$ cat src/rtl/data_mem_responder.sv
// data_mem_responder: word-addressed 32-bit data memory behind a valid/ready
// request/response handshake, with a fixed number of wait states before commit.
// Optional build macro: DMEM_RANGE_CHECK_EN -- requests with req_addr >= DEPTH
// are flagged with rsp_err and do not touch memory; without it the address
// wraps modulo DEPTH and rsp_err is tied low.
//
// state | meaning
// IDLE  | ready to accept a request
// WAIT  | request captured, wait counter running down
// RESP  | response presented, holding until rsp_ready

module data_mem_responder #(
   parameter int DEPTH       = 8,
   parameter int WAIT_CYCLES = 2
) (
   input  logic        clk,
   input  logic        reset,
   input  logic        req_valid,
   output logic        req_ready,
   input  logic        req_we,
   input  logic [31:0] req_addr,
   input  logic [31:0] req_wdata,
   output logic        rsp_valid,
   input  logic        rsp_ready,
   output logic [31:0] rsp_rdata,
   output logic        rsp_err,
   output logic        busy,
   output logic [15:0] txn_count
);

   localparam int         AW        = $clog2(DEPTH);
   localparam logic [3:0] WAIT_LOAD = (WAIT_CYCLES > 0) ? 4'(WAIT_CYCLES - 1) : 4'd0;

   typedef enum logic [1:0] {
      IDLE = 2'd0,
      WAIT = 2'd1,
      RESP = 2'd2
   } state_t;

   state_t        state_q, state_d;
   logic [3:0]    wcnt_q, wcnt_d;
   logic          rdy_q;
   logic          cap_we_q;
   logic [31:0]   cap_addr_q;
   logic [31:0]   cap_wdata_q;
   logic [31:0]   mem [DEPTH];
   logic          accept;
   logic          commit;
   logic          handshake;
   logic          cur_we;
   logic [31:0]   cur_addr;
   logic [31:0]   cur_wdata;
   logic [AW-1:0] idx;
   logic          addr_ok;

   // With zero wait states the commit happens on the acceptance edge itself,
   // so the live request fields are used while still in IDLE.
   assign cur_we    = (state_q == IDLE) ? req_we    : cap_we_q;
   assign cur_addr  = (state_q == IDLE) ? req_addr  : cap_addr_q;
   assign cur_wdata = (state_q == IDLE) ? req_wdata : cap_wdata_q;
   assign idx       = cur_addr[AW-1:0];

`ifdef DMEM_RANGE_CHECK_EN
   assign addr_ok = (cur_addr < 32'(DEPTH));
`else
   assign addr_ok = 1'b1;
   logic unused_addr_hi;
   assign unused_addr_hi = &{1'b0, cur_addr[31:AW]};
`endif

   // rdy_q keeps req_ready low through reset and for the rest of that cycle.
   assign req_ready = (state_q == IDLE) && rdy_q;
   assign busy      = (state_q != IDLE);

   // Next-state logic and per-cycle strobes.
   always_comb begin
      state_d   = state_q;
      wcnt_d    = wcnt_q;
      accept    = 1'b0;
      commit    = 1'b0;
      handshake = 1'b0;
      case (state_q)
         IDLE: begin
            if (req_valid && rdy_q) begin
               accept = 1'b1;
               if (WAIT_CYCLES == 0) begin
                  state_d = RESP;
                  commit  = 1'b1;
               end else begin
                  state_d = WAIT;
                  wcnt_d  = WAIT_LOAD;
               end
            end
         end
         WAIT: begin
            if (wcnt_q == 4'd0) begin
               state_d = RESP;
               commit  = 1'b1;
            end else begin
               wcnt_d = wcnt_q - 4'd1;
            end
         end
         RESP: begin
            if (rsp_ready) begin
               handshake = 1'b1;
               state_d   = IDLE;
            end
         end
         default: state_d = IDLE;
      endcase
   end

   // State register, wait counter and post-reset ready enable.
   always_ff @(posedge clk or negedge reset) begin
      if (!reset) begin
         state_q <= IDLE;
         wcnt_q  <= 4'd0;
         rdy_q   <= 1'b0;
      end else begin
         state_q <= state_d;
         wcnt_q  <= wcnt_d;
         rdy_q   <= 1'b1;
      end
   end

   // Capture the request so later input changes cannot disturb it.
   always_ff @(posedge clk or negedge reset) begin
      if (!reset) begin
         cap_we_q    <= 1'b0;
         cap_addr_q  <= 32'd0;
         cap_wdata_q <= 32'd0;
      end else if (accept) begin
         cap_we_q    <= req_we;
         cap_addr_q  <= req_addr;
         cap_wdata_q <= req_wdata;
      end
   end

   // Storage array; intentionally not reset so contents survive a reset.
   always_ff @(posedge clk) begin
      if (commit && cur_we && addr_ok) begin
         mem[idx] <= cur_wdata;
      end
   end

   // Response data/valid and saturating handshake counter.
   always_ff @(posedge clk or negedge reset) begin
      if (!reset) begin
         rsp_valid <= 1'b0;
         rsp_rdata <= 32'd0;
         txn_count <= 16'd0;
      end else if (commit) begin
         rsp_valid <= 1'b1;
         rsp_rdata <= (!cur_we && addr_ok) ? mem[idx] : 32'd0;
      end else if (handshake) begin
         rsp_valid <= 1'b0;
         rsp_rdata <= 32'd0;
         if (txn_count != 16'hFFFF) begin
            txn_count <= txn_count + 16'd1;
         end
      end
   end

`ifdef DMEM_RANGE_CHECK_EN
   // Error flag follows the same commit/handshake timing as the data.
   always_ff @(posedge clk or negedge reset) begin
      if (!reset) begin
         rsp_err <= 1'b0;
      end else if (commit) begin
         rsp_err <= ~addr_ok;
      end else if (handshake) begin
         rsp_err <= 1'b0;
      end
   end
`else
   assign rsp_err = 1'b0;
`endif

endmodule
$ cat config.mk
export PLATFORM = asap7
export DESIGN_NAME = data_mem_responder
export DESIGN_NICKNAME = d
export VERILOG_FILES = /design/src/rtl/data_mem_responder.sv
export SDC_FILE = /design/constraint.sdc
export NUM_CORES = 1
export LEC_CHECK = 0
export BUFFER_PORTS_ARGS = -buffer_cell BUFx4_ASAP7_75t_R
export CORE_MARGIN = 2
export CORE_UTILIZATION = 50
export CORNER = WC
export DETAILED_ROUTE_END_ITERATION = 7
export GPL_TIMING_DRIVEN = 0
export PLACE_DENSITY = 0.68
export SLEW_MARGIN = 20
export SYNTH_ARGS = -nofsm -noshare
export SYNTH_HDL_FRONTEND = slang
export SYNTH_SLANG_ARGS = --single-unit
$ cat constraint.sdc
# times in ps, capacitances in fF
create_clock -name clk -period 868 [get_ports clk]
set_input_delay 43.4 -clock clk [delete_from_list [all_inputs] [get_ports clk]]
set_output_delay 43.4 -clock clk [all_outputs]
set_load 10 [all_outputs]
# Word-level counts from Yosys, hierarchy flattened
# Memory sizes are Yosys's and may differ from the RTL's.
# Cells that the tools add are included.
[op_classes] addsub=2 eq_ne=7 muxes=23 bitwise=1 n_reduce_logical=11
[ops] op="$mux 32" n=4
[ops] op="$add 16x1->16 const B" n=1
[ops] op="$ne 16x16->1 const B" n=1
[ops] op="$mux 1" n=11
[ops] op="$reduce_and 3->1" n=3
[ops] op="$mux 4" n=2
[ops] op="$pmux 4 s2" n=1
[ops] op="$mux 2" n=3
[ops] op="$ne 2x2->1 const B" n=3
[ops] op="$pmux 2 s3" n=1
[ops] op="$reduce_bool 2->1" n=3
[ops] op="$logic_not 4->1" n=1
[ops] op="$sub 4x1->4 const B" n=1
[ops] op="$logic_and 1x1->1" n=3
[ops] op="$mux 3" n=1
[ops] op="$eq 2x1->1 const B" n=1
[ops] op="$eq 2x2->1 const B" n=1
[ops] op="$logic_not 2->1" n=1
[ops] op="$ne 2x1->1 const B" n=1
[ops] op="$not 1->1" n=1
[word_totals] reg_bits=92 ramBits=256 in_bits=69 output_inout_bits=52 word_cells=54 mem_count=1
[mem_list] memory="mem" depth=8 word_bits=32 read_ports=1 rd_clocked_by_memory_dff=0 write_ports=1 line_no="46" rtl="logic [31:0] mem [DEPTH];"

# Depth between registers and ports, before layout
# Gate-level depths: netlist (run 1).
[logic_depth] depth_word=6 mapped_depth=9 ltp_nobuf=6

# Worst setup path after synthesis (run 1)
# Ideal clock, no wire load.
[synth_timing] path_type="register to register" from="register state_q[0]" to="register cap_wdata_q[13]" setup_ps=34.8 arrival_ps=460.7 required_ps=833.2 slack_ps=372.6 stages_incl_launch_ff=9 path_buffers=2 synth_period_minus_slack_ps=495.4 cell_sequence="DFFASRHQNx1 AND2x4 INVx1 NOR2x1 AND2x2 BUFx3 BUFx3 NOR2x1 AO21x1"
[synth_via] elab_chain_len=2
[synth_rtl] item="start: declaration" line_no="40" rtl="state_t state_q, state_d;"
[synth_rtl] item="start signal: assignment" line_no="120" rtl="state_q <= state_d;"
[synth_rtl] item="$logic_not 2->1" line_no="82" rtl="case (state_q)"
[synth_rtl] item="$mux 1" line_no="82"
[synth_rtl] item="end signal: assignment" line_no="135" rtl="cap_wdata_q <= req_wdata;"
[synth_rtl] item="end: declaration" line_no="45" rtl="logic [31:0] cap_wdata_q;"
# Every way passes these cells.
# A chain may end at the register's enable or synchronous reset.

# Worst setup path in the final report (run 1)
[layout_timing] from="register state_q[0]" to="output port busy"
[layout_via] elab_chain_len=1
[layout_rtl] item="$reduce_bool 2->1" line_no="73" rtl="assign busy = (state_q != IDLE);"
[layout_rtl] item="end: declaration" line_no="27" rtl="output logic busy,"
# Every way passes these cells.

==> metrics, run 1 <==
M2 usage 0.2779; H-tree levels 1; busiest grt layer M2; final setup fails 0; Seq/Total Area, Yosys 0.3973; CTS Sinks around 350; Iteration-0 DRC Markers around 500; Mapped Cells about 2100; Worst R2R End rsp_rdata[20]; crit share post-route 0.7302; via count roughly 22000; Syn Area/Cell between 0.1 and 0.15 um^2; Vias/cell 8.265; GRT overflow 0; Final Max Slew Viols 0; initial core utilization 0.5078; startpoint types flop; Yosys top cell by area DFFHQNx1; RR Startpoint state_q[0]; Worst Hold Class input pin to flop; CTS tree done; Max transition margin 0.3387; placed cells between 2000 and 2500; vias in the first global route ~19000; Hold Fails Final Rpt 0; hold_sp req_wdata[24]; Post-synth top cells NAND2x1 (265), OA21x2 (257), DFFHQNx1 (256), AO21x1 (232), BUFx2 (171); Synth Warn # 1; Max FO, Critical Path 10; share of post-route cells with drive strength above 1 0.4344; die height 27.48 um; M3 global-route usage 0.2369; M4 Usage GRT 0.02949; post-synthesis cell area between 200 and 300 um^2; DPL Wire Length about 5700 um; fin nets between 2000 and 2500; RSZ-0062 raised after global routing false; wire length per cell ~2.9 um; Post CTS Setup Buffer Count 0; min Tclk post-route approximately 630 ps; Tightest Pin Transition roughly 210 ps; critical path class flop to output pin; Data arrival, critical path 590 ps; count leader, synth NAND2x1; DR WL M4 roughly 1000 um; Power Density roughly 6600 nW/um^2; Netlist cell types 36; endpoint class of the critical path output pin; Most used DFF post-synth DFFHQNx1; Synth async-reset ratio 0.2644; Clk Latency, worst-skew pair around 140 ps; GPL Wtd Cong ~0.63; Max-cap violations 0; I/O pin cnt approximately 120; Routed WL ~7600 um; DRT M2 WL about 2800 um; status finished, final reports clean; Inserted Clock Buffers 22; Yosys reg bits between 300 and 400; post-synth top area share 0.2708; cells on worst reg2reg path 9; Hold Path End cap_wdata_q[24]; WP data required slightly above 800 ps; Port Buf Inserts 89; Hold Path Stages 4; DRT Pass-1 Iters 4; CTS resizes 0; highest clock rate roughly 1600 MHz; global-route wire length before repair 11080 um; Fin Clk Skew 12.97 ps; DRC viols 0; Ant. Diodes 0; reg-to-reg slack, setup between 200 and 300 ps; peak supply drop just over 2 mV; routed wl M3 between 3000 and 4000 um; area growth from synthesis to layout 12.72%; Slowest Stage Delay on Critical Path approximately 120 ps; final non-filler cell total roughly 2600; Setup TNS 0 ps; Pleak ~3800 nW; CORE AREA ~540 um^2; Crit path top cell by count BUFx2; die width approximately 27 um; largest net degree at the start of global routing 39; clk root buf BUFx8; GR Util All Layers 0.1159; Power Total 0.002047 W; sequence of cells on the critical path AND2x4, INVx1, BUFx2, BUFx3, BUFx2, BUFx4; critical path's slowest cell DFFASRHQNx1; Detail Route Antenna Nets 0; CTS clock-pin slew for the worst setup and hold paths ~24 ps; largest cells by area after synthesis DFFHQNx1 (27%), DFFASRHQNx1 (13%), OA21x2 (9.5%), NAND2x1 (8.4%), AO21x1 (7.4%); Std-Cell Rows 86; Clock Path Buffers 3; die area 755.2 um^2
## worst max-delay path: cells and delay by family (launching register included)
family | cells | cell delay (ps)
buf+inv | 5 | 271
flops | 1 | 121
simple gates | 1 | 55
## per-layer routing
layer	part of all wire	vias to the layer above
M5	0.021	2
M6	0.00039	0
M3	0.48	1468
M7	0	-
M1	-	7903
M2	0.37	12040
M4	0.13	161
## layout make-up
| cell class | count | area [um^2] |
|---|---|---|
| fillers | 2840 | 232.2 |
| repair buffers | 189 | 16.91 |
| tie cells | 94 | 4.112 |
| flip-flops and latches | 348 | 109.5 |
| clock inverters | 7 | 0.7582 |
| inverters | 129 | 5.657 |
| plain buffers | 192 | 14.30 |
| well taps | 172 | 5.016 |
| clock buffers | 33 | 8.369 |
| multi-input cells | 1446 | 146.1 |
## metrics by stage
step | utilization | setup WS, ps | cell area (um^2) | hold slack (ps)
final | 0.5724 | 234.1 | 310.8 | 6.528
after global routing | 0.5724 | 225.6 | 310.8 | 0.08932
after CTS | 0.5709 | 247.0 | 310.0 | 0.1635
after detailed placement | 0.5424 | 303.5 | 294.5 | 48.91
after global placement | 0.5411 | 304.8 | 293.8 | 83.16
after floorplan | - | 372.6 | 279.7 | 15.15
## registers in the layout, summed over array words and instances (netlist names)
register / cells
cap_we_q: 1
cap_addr_q: 3
cap_wdata_q: 32
wcnt_q: 4
state_q: 2
rsp_valid: 1
rdy_q: 1
rsp_rdata: 32
mem: 256
txn_count: 16
## cell usage in the layout (no fill, tap or decap), types with 9 or more instances in the layout
cell type	instances
BUFx2	271
NAND2x1	265
OA21x2	257
DFFHQNx1	256
AO21x1	232
OA211x2	161
INVx1	129
AND2x2	102
AO221x1	97
OR2x2	96
TIEHIx1	93
DFFASRHQNx1	92
BUFx4	90
NOR2x1	71
OAI21x1	42
AND4x1	35
OAI22x1	32
BUFx16f	22
BUFx3	21
OR3x1	13
AND3x1	11
XNOR2x2	9
## repair_timing
| item | in CTS | in global routing |
|---|---|---|
| hold buffers | 87 | 11 |
| hold endpoints to repair | 131 | 11 |
| setup endpoints to repair | 0 | 0 |
## kinds of logic (layout without fill, tap and decap cells)
logic type             Yosys count  after routing  synth area share
AO/OA/AOI/OAI                  826            826            0.3252
XOR/XNOR                        10             10          0.005871
buffers and inverters          321            550           0.07240
flip-flops                     348            348            0.3973
other                            2             94         0.0003173
AND/OR/NAND/NOR                610            610            0.1990
## worst max-delay path by stage
stage                           from              end  slack (ps)  cells past startpoint
after CTS                 state_q[0]             busy         247                      6
after global routing      state_q[0]             busy         226                      6
after detailed placement  state_q[1]       mem[1][31]         303                      8
final                     state_q[0]             busy         234                      6
after floorplan           state_q[0]  cap_wdata_q[13]         373                      8
after global placement    state_q[0]    rsp_rdata[20]         305                      9
## power by group
| part | switching (W) | total [W] | internal [W] | leakage (nW) |
|---|---|---|---|---|
| Combinational | 0.000589 | 0.00108 | 0.000490 | 2610 |
| Clock | 0.000135 | 0.000295 | 0.000160 | 187 |
| Sequential | 0.0000971 | 0.000671 | 0.000573 | 1020 |
Power figures use the tool's default switching activity.
==> run 2: changes to the inputs <==
Settings changed: ABC_AREA from default to 1.
Clock period 868 ps to 630 ps, I/O delays scaled along.
==> run 2 against run 1 <==
- cell count is 18% higher
- largest cell class unchanged
- register-to-register slack worse by 240 ps
- via count is 5.5% higher
- clock skew is 3.2 ps higher
- first-iteration DRC count is 16% lower
- global-route usage is 0.81 points lower
- critical endpoint is now mem[6][26]
- synthesized area is 21% higher
- critical path type is now flop to flop
==> metrics, run 2 <==
Hold Fails Final Rpt 0; Synth Warn # 1; share of post-route cells with drive strength above 1 0.2290; Finished Cell Area 372.2 um^2; Internal ~0.0016 W; Vias/cell approximately 7.4; Max FO, Critical Path 10; critical path class flop to flop; status finished, final reports clean; DPL Wire Length about 6100 um; DRC viols 0; wire length per cell 2.642 um; fraction of synthesized cell area in xor and xnor cells 0.007226; sequence of cells on the critical path INVx1, NOR2x1, NAND3x2, INVx1, NAND2x2, NOR2x1, BUFx3, BUFx4f, NAND3x1, NAND2x2; CORE AREA between 600 and 700 um^2; startpoint types flop; Most used DFF post-synth DFFHQNx1; placed cells between 2000 and 3000; Synth async-reset ratio 0.2644; post-placement cell area 353.7 um^2; Top reg by flops mem; clk root buf BUFx8; endpoint class of the critical path flop; count leader, synth OAI21x1; Iteration-0 DRC Markers slightly above 400; Largest register FFs between 200 and 300; I/O pin cnt 121; GR Util All Layers 0.1077; largest cells by area after synthesis DFFHQNx1 (22%), OAI21x1 (15%), NAND3x1 (13%), AOI21x1 (11%), DFFASRHQNx1 (10%); Max-cap violations 0; Max transition margin 0.3684; Worst Hold Class input pin to flop; DRT Pass-1 Iters 4; worst setup path startpoint state_q[1]; Inserted Clock Buffers 22; Power Density approximately 9000 nW/um^2; post-synthesis compound-gate area fraction 0.2835; Clock Path Buffers 3; Yosys top cell by area DFFHQNx1; CTS tree done; Sw Pwr 0.001757 W; RSZ-0062 raised after global routing false; die area around 890 um^2; Tightest Pin Transition 202.1 ps; via count between 20000 and 25000; CTS clock-pin slew for the worst setup and hold paths about 23 ps; largest net degree at the start of global routing 37; crit share post-route 0.9357; commonest non-fill, non-tap cell in the layout OAI21x1; Setup TNS 0 ps; adder and majority gate portion of the synthesized area 0; Final Max Slew Viols 0; vias in the first global route between 20000 and 25000; main combinational cell family by area after synthesis compound AO/OA/AOI/OAI gates; Detail Route Antenna Nets 0; min Tclk post-route roughly 600 ps; Clock power frac 0.128; Fin Clk Skew 16.19 ps; WP data required between 700 and 800 ps; post-synth top area share 0.2242; Std-Cell Rows 94; sequential power share 0.278; CTS Sinks approximately 350; Port Buf Inserts 90; Pleak roughly 4300 nW; most frequent cells in the layout OAI21x1 (426), INVx1 (332), AOI21x1 (326); Routed WL around 8000 um; peak supply drop roughly 4.2 mV; fin nets between 2000 and 3000; Syn Area/Cell 0.1336 um^2; Data arrival, critical path roughly 710 ps; die width 29.80 um; final setup fails 0; Ant. Diodes 0; Mapped Cells 2492; hold_sp req_wdata[6]; critical path's slowest cell DFFASRHQNx1; Yosys reg bits around 350; Post CTS Setup Buffer Count 0; initial core utilization 0.5103; global-route wire length before repair ~12000 um; final non-filler cell total 3075; reg-to-reg slack, setup between 40 and 50 ps; die height between 20 and 30 um; highest clock rate 1696 MHz; Netlist cell types 30; GRT overflow 0; RR Startpoint state_q[1]; Post-synth top cells OAI21x1 (426), INVx1 (332), AOI21x1 (326), NAND3x1 (262), DFFHQNx1 (256); top flop regs mem (256), cap_wdata_q (32), rsp_rdata (32); H-tree levels 1; Simple-Gate Fraction of Synth Area 0.2706; post-synthesis cell area around 330 um^2; Slowest Stage Delay on Critical Path about 120 ps; Comb pwr share 0.593; Switching Fraction 0.5221; Seq/Total Area, Yosys 0.3290; area growth from synthesis to layout 11.79%; Clk Latency, worst-skew pair roughly 140 ps; Final Util 0.5705; GPL Wtd Cong just under 0.6
==> run 2: what timing repair did <==
action	4_1_cts	5_1_grt
hold buffers	123	0
resized for setup	0	0
endpoints found under the hold margin	129	0
==> run 2: through the flow <==
step / hold slack (ps) / total power (W) / setup slack, ps
floorplan: 3.252 / 0.002532 / 117.3
global placement: 80.87 / 0.002882 / 64.17
detailed placement: 49.66 / 0.002903 / 59.54
CTS: 8.406 / 0.003361 / 46.06
global route: 6.507 / 0.003469 / 22.26
finish: 15.44 / 0.003365 / 40.48
==> run 2: kinds of logic after synthesis <==
family / Yosys count
AOI/OAI and AO/OA: 828
and+or+nand+nor: 723
buffers and inverters: 576
DFF: 348
xor gates and xnor gates: 15
other: 2
==> run 2: final timing paths <==
kind,depth (start not counted),endpoint
worst max register to register,10,mem[6][26]
worst min register to register,1,wcnt_q[2]
max in group asynchronous,6,rsp_rdata[26]
worst min-delay path,5,cap_wdata_q[6]
min in group asynchronous,5,txn_count[7]
worst max-delay path,10,mem[6][26]
==> run 2: metal layers <==
layer  vias to the layer above  wire length, um  GRT usage
M1                        8602                -          -
M2                       12870             3118     0.2556
M3                        1181             4074     0.2259
M4                         111              782    0.02672
M5                           0              148    0.01288
M6                           0                0          0
M7                           -                0          0
==> run 2: layout make-up <==
cell class                      instances  area [um^2]
Inverter                              336        14.78
Sequential cell                       348        109.5
Multi-Input combinational cell       1566        186.9
Fill cell                            3328        280.2
Timing Repair Buffer                  215        18.81
Tie cell                               94        4.112
Buffer                                240        21.62
Clock inverter                          4       0.3208
Clock buffer                           36        9.215
Tap cell                              236        6.882
==> run 2: worst max-delay path, delay by kind of cell, from the launching register on <==
kind / cells / cell delay [ps]
and+or+nand+nor: 6 / 212
buffers and inverters: 4 / 218
DFF: 1 / 124
==> run 2: power by group through the flow <==
| stage | Sequential, W | Clock [W] | Combinational [W] |
|---|---|---|---|
| 3_3_place_gp | 0.000952 | 0 | 0.00193 |
| 2_1_floorplan | 0.000938 | 0 | 0.00159 |
| 6_report | 0.000937 | 0.000431 | 0.00200 |
| 3_5_place_dp | 0.000954 | 0 | 0.00195 |
| 4_1_cts | 0.000938 | 0.000434 | 0.00199 |
| 5_1_grt | 0.000948 | 0.000451 | 0.00207 |
==> run 3: changes to the inputs <==
Settings changed: PLACE_DENSITY 0.68 to 0.72, SKIP_LAST_GASP from default to 1.
==> run 3 against run 2 <==
- final area rose by 0.15%
- routed wire length fell by 0.91%
- setup slack improved by 2.8 ps
- critical path type unchanged
- largest cell class unchanged
- highest routed layer unchanged
==> metrics, run 3 (synthesized netlist as in run 2, its figures left out) <==
Port Buf Inserts 90; critical path class flop to flop; Pleak roughly 4300 nW; Comb pwr share 0.592; Tightest Pin Transition 175.3 ps; GPL Wtd Cong 0.6011; Sw Pwr between 0.0015 and 0.002 W; largest net degree at the start of global routing 33; vias in the first global route 21350; GR Util All Layers 0.1070; peak supply drop about 5.2 mV; Clock Path Buffers 3; endpoint class of the critical path flop; clk root buf BUFx8; H-tree levels 1; CTS tree done; status finished, final reports clean; crit share post-route 0.9313; WP data required 750 ps; Fin Clk Skew 17.17 ps; highest clock rate approximately 1700 MHz; Largest delay share family, worst path simple AND/OR/NAND/NOR gates; share of post-route cells with drive strength above 1 0.2298; Max transition margin 0.4521; Detail Route Antenna Nets 0; critical path's slowest cell DFFASRHQNx1; Top reg by flops mem; Setup TNS 0 ps; Final Max Slew Viols 0; Largest register FFs 256; Ant. Diodes 0; via count 23110; DRC viols 0; startpoint types flop; Routed WL 8050 um; die width 29.80 um; CTS resizes 0; commonest non-fill, non-tap cell in the layout OAI21x1; die area around 890 um^2; CP bufs+invs 4; Switching Fraction 0.5225; final setup fails 0; CTS clock-pin slew for the worst setup and hold paths 23 ps; DPL Wire Length 5974 um; global-route wire length before repair around 12000 um; Clk Latency, worst-skew pair 139 ps; Hold Fails Final Rpt 0; min Tclk post-route 586.7 ps; area growth from synthesis to layout 11.96%; wire length per cell between 2 and 3 um; Post CTS Setup Buffer Count 0; sequential power share 0.278; post-placement cell area about 350 um^2; reg-to-reg slack, setup 43 ps; CTS Sinks 348; most frequent cells in the layout OAI21x1 (426), INVx1 (332), AOI21x1 (326); Vias/cell around 7.5; Clock power frac 0.130; Internal between 0.0015 and 0.002 W; die height ~30 um; Std-Cell Rows 94; RSZ-0062 raised after global routing false; Worst Hold Class input pin to flop; Inserted Clock Buffers 22; Slowest Stage Delay on Critical Path approximately 120 ps; DRT Pass-1 Iters 3; Finished Cell Area between 300 and 400 um^2; Max FO, Critical Path 10; hold buffers post-CTS between 100 and 150; top flop regs mem (256), cap_wdata_q (32), rsp_rdata (32); Data arrival, critical path between 700 and 800 ps; CORE AREA between 600 and 700 um^2; Iteration-0 DRC Markers roughly 310; Max-cap violations 0; fin nets around 2900; sequence of cells on the critical path INVx1, NOR2x1, NAND3x2, INVx1, NAND2x2, NOR2x1, BUFx3, BUFx4f, NAND3x1, NAND2x2; GRT overflow 0; Power Density roughly 9000 nW/um^2; initial core utilization 0.5103; I/O pin cnt 121
-- run 3: cell types whose count changed in the layout (fill, tap and decap cells not counted), sizes merged --
| cell | before | now |
|---|---|---|
| INV | 340 | 344 |
| BUF | 491 | 490 |
-- run 3: metrics by stage --
stage               worst slack (ps)  hold WS, ps  utilization  instances  power [W]
floorplan                      117.3        3.252            -       2584   0.002532
global route                   22.02        8.456       0.5713       3078   0.003465
detailed placement             50.67        53.36       0.5421       2912   0.002897
global placement               54.10        80.95       0.5411       2910   0.002874
finish                         43.30        11.38       0.5713       3078   0.003371
CTS                            43.38        4.489       0.5706       3074   0.003360
-- run 3: layer usage --
layer	up-vias	track usage	routed length [um]
M4	152	0.02590	814
M7	-	0	0
M6	0	0	0
M2	13140	0.2478	2953
M1	8608	-	-
M5	0	0.02007	234
M3	1204	0.2243	4048
-- run 3: worst paths after layout --
kind,start,end,cells after the start
max,state_q[1],mem[6][27],10
min,req_valid,state_q[0],3
max reg2reg,state_q[1],mem[6][27],10
min reg2reg,wcnt_q[2],wcnt_q[2],1
max in group asynchronous,reset,rsp_rdata[29],9
min in group asynchronous,reset,txn_count[14],6
-- run 3: area by class of cell --
cell class | count | area, um^2
fill | 3285 | 279.6
multi-input combinational | 1566 | 186.9
sequential | 348 | 109.5
buffer | 240 | 21.62
timing repair buffer | 218 | 19.23
inverter | 336 | 14.78
clock buffer | 32 | 9.040
tap | 236 | 6.882
tie | 94 | 4.112
clock inverter | 8 | 0.6415
-- run 3: power by group through the flow --
stage / logic (W) / clock network, W / registers, W
finish: 0.00200 / 0.000438 / 0.000938
global placement: 0.00192 / 0 / 0.000952
floorplan: 0.00159 / 0 / 0.000938
global route: 0.00206 / 0.000452 / 0.000949
detailed placement: 0.00194 / 0 / 0.000955
CTS: 0.00198 / 0.000438 / 0.000938
-- run 3: worst register-to-register path, delay by kind of cell, from the launching register on --
family / cells / stage delay [ps]
flops: 1 / 123
buf+inv: 4 / 223
simple gates: 6 / 222
